**config.mk**
```make
export PLATFORM = asap7
export DESIGN_NAME = y_alu
export DESIGN_NICKNAME = d
export VERILOG_FILES = /design/src/rtl/y_alu.sv
export SDC_FILE = /design/constraint.sdc
export NUM_CORES = 1
export LEC_CHECK = 0
export BUFFER_PORTS_ARGS = -buffer_cell BUFx2_ASAP7_75t_R
export CORE_ASPECT_RATIO = 0.7
export CORE_UTILIZATION = 65
export CORNER = BC
export DETAILED_ROUTE_END_ITERATION = 7
export GPL_TIMING_DRIVEN = 0
export HOLD_SLACK_MARGIN = 15.0
export PLACE_DENSITY = 0.95
export SYNTH_ARGS = -nofsm -noshare
export SYNTH_HDL_FRONTEND = slang
export SYNTH_SLANG_ARGS = --single-unit
```
**constraint.sdc**
```tcl
# times in ps, capacitances in fF
create_clock -name clk -period 1795 [get_ports clk]
set_input_delay 359 -clock clk [delete_from_list [all_inputs] [get_ports clk]]
set_output_delay 359 -clock clk [all_outputs]
set_load 1 [all_outputs]
```
**src/rtl/y_alu.sv**
```systemverilog
// Registered 32-bit ALU: AND, OR, ADD, SUB and signed SLT behind one shared adder.
// Outputs change only on a rising clk edge or on an asynchronous rst.
module y_alu #(
  parameter int unsigned WIDTH = 32
) (
  input  logic             clk,
  input  logic             rst,
  input  logic [WIDTH-1:0] a,
  input  logic [WIDTH-1:0] b,
  input  logic [2:0]       op,
  output logic [WIDTH-1:0] z,
  output logic             ex
);

  localparam logic [2:0] OpAnd = 3'b000;
  localparam logic [2:0] OpOr  = 3'b001;
  localparam logic [2:0] OpAdd = 3'b010;
  localparam logic [2:0] OpSub = 3'b110;
  localparam logic [2:0] OpSlt = 3'b111;

  logic             sub;
  logic [WIDTH-1:0] b_eff;
  logic [WIDTH-1:0] sum;
  logic             ovf;
  logic             slt;
  logic [WIDTH-1:0] z_d;

  // op[2] selects subtraction for both SUB and SLT: a + ~b + 1.
  assign sub   = op[2];
  assign b_eff = sub ? ~b : b;
  assign sum   = a + b_eff + {{(WIDTH-1){1'b0}}, sub};

  // Signed overflow: like-signed addends producing a sum of the opposite sign.
  assign ovf = (a[WIDTH-1] == b_eff[WIDTH-1]) && (sum[WIDTH-1] != a[WIDTH-1]);
  assign slt = sum[WIDTH-1] ^ ovf;

  always_comb begin
    z_d = '0;
    case (op)
      OpAnd:   z_d = a & b;
      OpOr:    z_d = a | b;
      OpAdd:   z_d = sum;
      OpSub:   z_d = sum;
      OpSlt:   z_d = {{(WIDTH-1){1'b0}}, slt};
      default: z_d = '0;
    endcase
  end

  always_ff @(posedge clk or posedge rst) begin
    if (rst) begin
      z  <= '0;
      ex <= 1'b1;
    end else begin
      z  <= z_d;
      ex <= (z_d == '0);
    end
  end

endmodule

```
==> summary.txt, run 1 <==
Run status
  – Status: completed

Die
  – Core ar.: 143 sq um
  – Die area: 199 sq um
  – Starting density of the core: 65.9%
  – Die Y: 12.1 um
  – # IOs: 102
  – Width of the die: 16.4 um
  – Placement Rows: 37

Logic synthesis
  – #FFs+latches synth: 33
  – Mapped Cells: 827
  – Sequential share of the synthesized area: 13.2%
  – Count of cell types in the netlist: 46
  – Post-Syn Area: 94.6 sq um
  – Main area contributors after synthesis: DFFASRHQNx1 (13%), XNOR2x2 (12%), MAJx2 (8.7%)
  – Top_reg_cell synth: DFFASRHQNx1
  – Largest area contributor in the netlist: DFFASRHQNx1
  – Syn Area/Cell: 0.114 sq um
  – Synth Warn #: 1
  – Top-area cell type share of the netlist area: 13.2%
  – FFs w/ async S/R, synth: 100%

Routing
  – Via/cell ratio: 7.92
  – Final wirelength: 2220 um
  – WL/cell: 2.21 um
  – 1st-iter DRT viols: 220
  – Post-DRT Antenna Nets: 0
  – DR pass1 iterations: 6
  – Drt drc: 0
  – Vias: 7,972

Critical path
  – Required time worst endpoint: 1821 ps
  – Critical-path maximum fanout: 10
  – CP arrival: 952 ps
  – Startpoint types: primary input
  – Critical path class: in -> reg
  – Endpoint type of the worst setup path: flip-flop

Timing
  – Final hold slack: 357 ps
  – Fmax: 1.08 GHz
  – Slew Limit Fails: 0
  – Tmin final: 926 ps
  – Final setup vio count: 0
  – Setup TNS: 0 ps
  – Slew HR: 38.9%
  – Final Cycle Share: 51.6%
  – Final hold violations: 0
  – Slew @ Worst Pin: 195 ps
  – Unrepaired setup endpoints after global routing: false

Clock tree
  – # hold bufs at CTS: 0
  – Clock buffer depth: 2
  – TritonCTS clock tree: done
  – Post-CTS resize count: 0
  – Total CTS buffers: 5
  – CTS root buf: BUFx4
  – H-Tree Depth: 2
  – Setup bufs post-CTS: 0
  – Clk sinks: 33
  – Clock transition at path regs: 16 ps

Placement
  – Placed Instance Area: 103 sq um
  – Gpl congestion: 0.623
  – IO buf count: 67
  – HPWL after DPL: 1830 um

Pwr
  – Comb pwr share: 70.3%
  – Part of the power in the clock network: 12.5%
  – Sw frac: 41.5%
  – Worst vdd ir: 0.489 mV
  – Reg power frac: 17.1%
  – P_sw: 61.9 uW
  – Cell Int Power: 87.2 uW
  – Pwr/cell area: 1440 mW/mm^2
  – Power, Total: 149 uW
  – Pleak: 0.0658 uW

Global route
  – GRT Residual Overflow: 0
  – First-pass GRT wire length: 3430 um
  – Pin count of the biggest net entering global routing: 34
  – All-Layer GR Usage: 13.2%
  – Vias in the first global route: 7,028

Cells and area
  – Post-route cell area: 104 sq um
  – Fin nets: 1,004
  – Multi-input logic area: 71.4 sq um
  – Post-route core utilization: 72.4%
  – Fillers: 755
  – Storage element area: 12.5 sq um
  – Area Growth Syn to Fin: 9.72%
  – Antenna Cells: 0
  – Ratio of cells with drive above 1 in the final layout: 45.9%

Job
  – Max Cap Violations: 0

Min path
  – Type of the worst min-delay path: in -> reg
==> cell families (layout without fill, tap and decap cells) <==
| logic type | Yosys count | in the layout | synth area share, % |
|---|---|---|---|
| flip-flops | 33 | 33 | 13.2 |
| buffers and inverters | 185 | 259 | 11.3 |
| XOR/XNOR | 87 | 87 | 14.8 |
| adder cells (fa/ha/maj) | 65 | 65 | 9.17 |
| AND/OR/NAND/NOR | 244 | 244 | 23.8 |
| AO/OA/AOI/OAI | 212 | 212 | 27.7 |
| other | 1 | 33 | 0.0462 |
==> cells in the final DEF (no fill, tap or decap), types with 8 or more instances in the layout <==
cell type	synthesis	final
OR3x1	27	27
NOR2x1	26	26
XNOR2x2	73	73
AO221x1	14	14
OA21x2	30	30
AO21x1	53	53
AO32x1	20	20
AO22x1	8	8
AOI22x1	10	10
MAJx2	63	63
AOI21x1	23	23
OAI21x1	11	11
AO31x2	9	9
AND2x2	59	59
AND4x1	9	9
NAND2x1	56	56
AND3x1	29	29
INVx1	114	114
XOR2x2	9	9
OR2x2	16	16
DFFASRHQNx1	33	33
BUFx2	58	126
TIEHIx1	1	33
OA211x2	11	11
==> stage by stage <==
step,instances,worst slack (ps)
2_1_floorplan,859,890
3_3_place_gp,1000,844
6_report,1007,869
3_5_place_dp,1000,841
5_1_grt,1007,859
4_1_cts,1007,882
==> power groups by stage <==
stage	clock, uW	combinational [uW]	sequential, uW
after floorplan	0	88.0	26.0
after global placement	0	102	26.0
after detailed placement	0	104	26.1
after CTS	18.7	104	25.6
after global routing	19.5	108	25.7
final	18.7	105	25.6
==> critical path, stage by stage <==
cell	delay (ps)
BUFx6f	13
BUFx6f	16
BUFx3	24
BUFx6f	20
BUFx4f	22
BUFx3	27
BUFx2	28
BUFx2	29
XNOR2x2	32
FAx1	28
OR2x2	26
AO21x1	17
OAI21x1	11
OR3x1	34
NAND2x1	23
AOI221x1	39
AO21x1	31
XNOR2x2	22
AOI22x1	13
AND5x1	29
AND5x1	30
AND5x1	32
AND5x2	29
==> worst paths after layout <==
check	from	to	slack [ps]	cells after the start
max	op[2]	ex	869	23
min	a[22]	z[22]	357	4
max in group asynchronous	rst	ex	1361	2
min in group asynchronous	rst	z[9]	369	2
==> cell type report <==
type	count	share of cell area, %
plain buffers	70	5.39
tie cells	33	1.39
multi-input cells	608	68.8
well taps	74	2.08
clock buffers	7	0.730
inverters	115	4.87
repair buffers	67	4.70
flip-flops and latches	33	12.0
==> sequential cells by signal, indices dropped and copies added, names as in the netlist <==
name and cells:
z 32, ex 1
==> layer usage <==
metal	up-vias	share of wire [%]	global-route usage [%]	wire (um)
M6	0	0.18	0	4
M4	65	19	4.04	412
M1	2995	-	-	-
M2	4161	34	33.7	763
M5	2	2.6	2.64	58
M7	-	0	0	0
M3	749	44	24.6	982
==> cell usage after synthesis, types with 2 or more instances <==
| cell | instances |
|---|---|
| AO22x1 | 8 |
| XNOR2x2 | 73 |
| MAJx2 | 63 |
| OA211x2 | 11 |
| OAI21x1 | 11 |
| DFFASRHQNx1 | 33 |
| OA222x2 | 2 |
| AND2x2 | 59 |
| BUFx3 | 6 |
| OR4x1 | 6 |
| FAx1 | 2 |
| AND3x1 | 29 |
| NOR3x1 | 2 |
| INVx1 | 114 |
| AOI22x1 | 10 |
| NAND2x1 | 56 |
| AOI211x1 | 6 |
| AOI21x1 | 23 |
| AND4x1 | 9 |
| OA21x2 | 30 |
| AO32x1 | 20 |
| NAND3x1 | 4 |
| AND5x1 | 6 |
| XOR2x2 | 9 |
| AO211x2 | 3 |
| OR3x1 | 27 |
| XOR2x1 | 3 |
| AO31x2 | 9 |
| AO21x1 | 53 |
| BUFx2 | 58 |
| AO21x2 | 2 |
| BUFx6f | 5 |
| XNOR2x1 | 2 |
| OA31x2 | 2 |
| AOI221x1 | 6 |
| NOR2x1 | 26 |
| AO221x1 | 14 |
| OR2x2 | 16 |
| OR5x1 | 2 |
Note: power is estimated with default switching activity, not from simulation.
==> run 2, diff against run 1 <==
Settings changed: CORE_UTILIZATION 65 to 54, PLACE_DENSITY 0.95 to 0.87.
Clock period 1795 ps to 750 ps, I/O delays scaled along.
==> summary.txt, run 2 (synthesis gave the netlist of run 1 again) <==
Pwr
  – Pleak: 0.0660 uW
  – Pwr/cell area: 3470 mW/mm^2
  – Power, Total: 362 uW
  – Worst vdd ir: 1.93 mV

Critical path
  – Critical path buffer and inverter count: 8
  – Crit-path max cell delay: 40 ps
  – Startpoint types: primary input
  – Crit-path cells: BUFx6f, BUFx6f, BUFx3, BUFx6f, BUFx4f, BUFx3, BUFx2, BUFx2, XNOR2x2, FAx1, OR2x2, AO21x1, OAI21x1, OR3x1, NAND2x1, AOI221x1, AO21x1, OA211x2, XNOR2x2, AOI22x1, AND5x1, AND5x1, AND5x2
  – Slowest cell on crit path: AOI221x1
  – Critical path class: in -> reg
  – Endpoint type of the worst setup path: flip-flop
  – Critical-path maximum fanout: 10
  – Most frequent CP cell: BUFx6f
  – Top delay family on crit path: buffers and inverters
  – Required time worst endpoint: 778 ps
  – CP arrival: 743 ps

Cells and area
  – Commonest non-fill, non-tap cell in the layout: BUFx2
  – Antenna Cells: 0
  – Largest registers: z x32, ex x1
  – Fin nets: 1,004
  – Multi-input logic area: 71.4 sq um
  – Storage element area: 12.5 sq um
  – Area Growth Syn to Fin: 10.0%
  – Biggest register: z
  – Most frequent cells in the layout: BUFx2 (125), INVx1 (114), XNOR2x2 (73), MAJx2 (63), AND2x2 (59)
  – Largest register FFs: 32
  – Ratio of cells with drive above 1 in the final layout: 45.9%
  – Fillers: 927

Die
  – Placement Rows: 40
  – # IOs: 102
  – Starting density of the core: 55.6%
  – Core ar.: 170 sq um
  – Width of the die: 17.8 um
  – Die area: 233 sq um
  – Die Y: 13.1 um

Placement
  – Gpl congestion: 0.646
  – IO buf count: 67
  – Pre-CTS setup slack: 5.31 ps
  – HPWL after DPL: 1860 um

Timing
  – Setup ws final: 34.6 ps
  – Tmin final: 715 ps
  – Final setup vio count: 0
  – Slew @ Worst Pin: 201 ps
  – Final Cycle Share: 95.4%
  – Slew HR: 37.1%
  – Slew Limit Fails: 0
  – Unrepaired setup endpoints after global routing: false
  – Setup TNS: 0 ps
  – Final hold violations: 0
  – Fmax: 1.40 GHz

Global route
  – All-Layer GR Usage: 11.6%
  – Vias in the first global route: 6,900
  – GRT Residual Overflow: 0
  – First-pass GRT wire length: 3480 um
  – Pin count of the biggest net entering global routing: 34

Routing
  – 1st-iter DRT viols: 210
  – Vias: 7,790
  – Via/cell ratio: 7.68
  – WL/cell: 2.20 um
  – Post-DRT Antenna Nets: 0
  – DR pass1 iterations: 4
  – Drt drc: 0
  – Final wirelength: 2230 um

Clock tree
  – CTS root buf: BUFx4
  – TritonCTS clock tree: done
  – Setup bufs post-CTS: 0
  – # hold bufs at CTS: 0
  – Clock buffer depth: 2
  – Clock transition at path regs: 17 ps
  – Total CTS buffers: 5
  – Clk sinks: 33
  – Post-CTS resize count: 0
  – H-Tree Depth: 2

Min path
  – Type of the worst min-delay path: in -> reg

Job
  – Max Cap Violations: 0

Run status
  – Status: completed
==> run 2: path summary, 6_finish.rpt <==
check                       from    end  slack, ps  cells past startpoint
worst max-delay path       op[2]     ex         35                     23
worst min-delay path       a[26]  z[26]        147                      4
max in group asynchronous    rst     ex        526                      2
min in group asynchronous    rst   z[0]        159                      2
==> run 2: where the power goes <==
part | leakage (uW) | switching (uW) | total [uW] | internal, uW
Clock | 0.000707 | 24.2 | 50.5 | 26.3
Combinational | 0.0617 | 124 | 250 | 126
Sequential | 0.00361 | 2.34 | 61.0 | 58.7
Total | 0.0660 | 150 | 362 | 211
==> run 2: area by class of cell <==
cell class | instances | share of cell area [%]
repair buffers | 67 | 4.69
plain buffers | 70 | 5.38
clock inverters | 2 | 0.140
clock buffers | 6 | 0.714
multi-input cells | 608 | 68.6
tie cells | 33 | 1.39
flip-flops and latches | 33 | 12.0
well taps | 80 | 2.24
inverters | 115 | 4.86
==> run 2: per-layer routing <==
metal | vias to the layer above | track usage [%] | share of wire, % | routed length, um
M1 | 2997 | - | - | -
M2 | 4059 | 30.3 | 37 | 834
M3 | 666 | 20.3 | 42 | 933
M4 | 66 | 3.78 | 17 | 390
M5 | 2 | 2.20 | 3.1 | 69
M6 | 0 | 0 | 0.13 | 3
M7 | - | 0 | 0 | 0
==> run 2: per-stage QoR <==
stage	instances	util [%]	cell area [sq um]	hold WS, ps
2_1_floorplan	859	-	96.0	169
3_3_place_gp	1006	60.6	103	192
3_5_place_dp	1006	60.6	103	192
4_1_cts	1014	61.1	104	147
5_1_grt	1014	61.1	104	147
6_report	1014	61.1	104	147
==> run 3, diff against run 2 <==
Settings changed: CORE_UTILIZATION 54 to 60, PLACE_DENSITY 0.87 to 0.91.
Clock period 750 ps to 690 ps, I/O delays scaled along.
==> summary.txt, run 3 (synthesis gave the netlist of run 1 again) <==
Critical path
  – Most frequent CP cell: AO32x1
  – Top delay family on crit path: simple AND/OR/NAND/NOR gates
  – Endpoint type of the worst setup path: flip-flop
  – Slowest cell on crit path: OR5x1
  – Critical path buffer and inverter count: 2
  – Startpoint types: primary input
  – CP arrival: 705 ps
  – Crit-path cells: BUFx2, XNOR2x2, AND3x1, AO21x1, AO32x1, AO32x1, OR3x1, AO32x1, AND2x2, AO21x1, OR3x1, MAJx2, NAND2x1, FAx1, AO32x1, BUFx2, OR4x1, OR5x1, AOI211x1, AND5x1, AND5x1, AND5x1, AND5x2
  – Critical-path maximum fanout: 10
  – Critical path class: in -> reg
  – Required time worst endpoint: 717 ps
  – Crit-path max cell delay: 36 ps

Pwr
  – Worst vdd ir: 1.60 mV
  – Pleak: 0.0662 uW
  – Pwr/cell area: 3760 mW/mm^2

Routing
  – M3 WL: 954 um
  – Final wirelength: 2230 um
  – M2 WL: 799 um
  – DR pass1 iterations: 4
  – Via/cell ratio: 7.90
  – Drt drc: 0
  – WL/cell: 2.21 um
  – Vias: 7,995
  – 1st-iter DRT viols: 220
  – Post-DRT Antenna Nets: 0
  – DR WL M4: 423 um

Placement
  – IO buf count: 67
  – Dpl cells: 1,002
  – Gpl congestion: 0.625
  – HPWL after DPL: 1850 um

Timing
  – Slew @ Worst Pin: 199 ps
  – Final setup vio count: 0
  – Slew HR: 37.8%
  – Slew Limit Fails: 0
  – Setup TNS: 0 ps
  – Final Cycle Share: 98.4%
  – Tmin final: 679 ps
  – Final hold violations: 0
  – Fmax: 1.47 GHz

Cells and area
  – Final cell count without fillers: 1,012
  – Largest registers: z x32, ex x1
  – Ratio of cells with drive above 1 in the final layout: 46.0%
  – Antenna Cells: 0
  – Area Growth Syn to Fin: 10.2%
  – Fillers: 809
  – Fin nets: 1,006
  – Most frequent cells in the layout: BUFx2 (124), INVx1 (114), XNOR2x2 (73), MAJx2 (63), AND2x2 (59)
  – Commonest non-fill, non-tap cell in the layout: BUFx2
  – Biggest register: z
  – Largest register FFs: 32

Die
  – Core ar.: 153 sq um
  – Die Y: 12.5 um
  – # IOs: 102
  – Die area: 213 sq um
  – Placement Rows: 38
  – Width of the die: 17.0 um
  – Starting density of the core: 61.7%

Job
  – Max Cap Violations: 0

Global route
  – GRT Residual Overflow: 0
  – All-Layer GR Usage: 12.7%
  – Vias in the first global route: 7,057
  – Pin count of the biggest net entering global routing: 34
  – First-pass GRT wire length: 3490 um

Clock tree
  – CTS root buf: BUFx4
  – H-Tree Depth: 2
  – Clk sinks: 33
  – TritonCTS clock tree: done
  – # hold bufs at CTS: 0
  – Total CTS buffers: 5
  – Clock transition at path regs: 18 ps
  – Clock buffer depth: 2

Min path
  – Type of the worst min-delay path: in -> reg

Run status
  – Status: completed
run 3: cell types whose count changed in the layout (fill, tap and decap cells not counted), sizes merged:
cell  delta
BUF      +3
INV      -1
run 3: power by group:
part / internal, uW / leakage [uW] / switching (uW)
clock: 26.4 / 0.000625 / 25.1
sequential: 63.9 / 0.00361 / 2.62
combinational: 138 / 0.0620 / 135
total: 229 / 0.0662 / 163
run 3: metal layers:
metal,track usage (%),up-vias
M1,-,2999
M2,32.1,4177
M5,1.91,2
M4,4.89,87
M3,23.3,730
M7,0,-
M6,0,0
run 3: worst paths after layout:
| check | slack (ps) | end | startpoint | depth (start not counted) |
|---|---|---|---|---|
| max | 11 | ex | a[13] | 23 |
| min | 134 | z[22] | a[22] | 4 |
| min in group asynchronous | 148 | z[9] | rst | 2 |
| max in group asynchronous | 478 | ex | rst | 2 |
run 3: final cells by class:
class	instances	area [sq um]	area share, %
Multi-Input combinational cell	608	71.4	68.5
Sequential cell	33	12.5	12.0
Buffer	70	5.74	5.51
Timing Repair Buffer	69	5.06	4.85
Inverter	115	5.06	4.85
Tap cell	76	2.22	2.13
Tie cell	33	1.44	1.38
Clock buffer	7	0.758	0.727
Clock inverter	1	0.0729	0.0699
run 3: timing repair:
| action | CTS | global route |
|---|---|---|
| hold endpoints to repair | 0 | 0 |
| endpoints found under the setup margin | 0 | 1 |
| setup buffers | 0 | 2 |
| resized for setup | 0 | 6 |
run 3: stage by stage:
stage	power (uW)	setup WS (ps)	util (%)	hold slack, ps	area (sq um)
global placement	334	-39.6	67.2	179	103
detailed placement	338	-40.7	67.2	179	103
global route	404	-0.0352	67.9	136	104
floorplan	296	5.53	-	157	96.0
CTS	388	0.539	67.7	135	104
finish	392	11.2	67.9	134	104
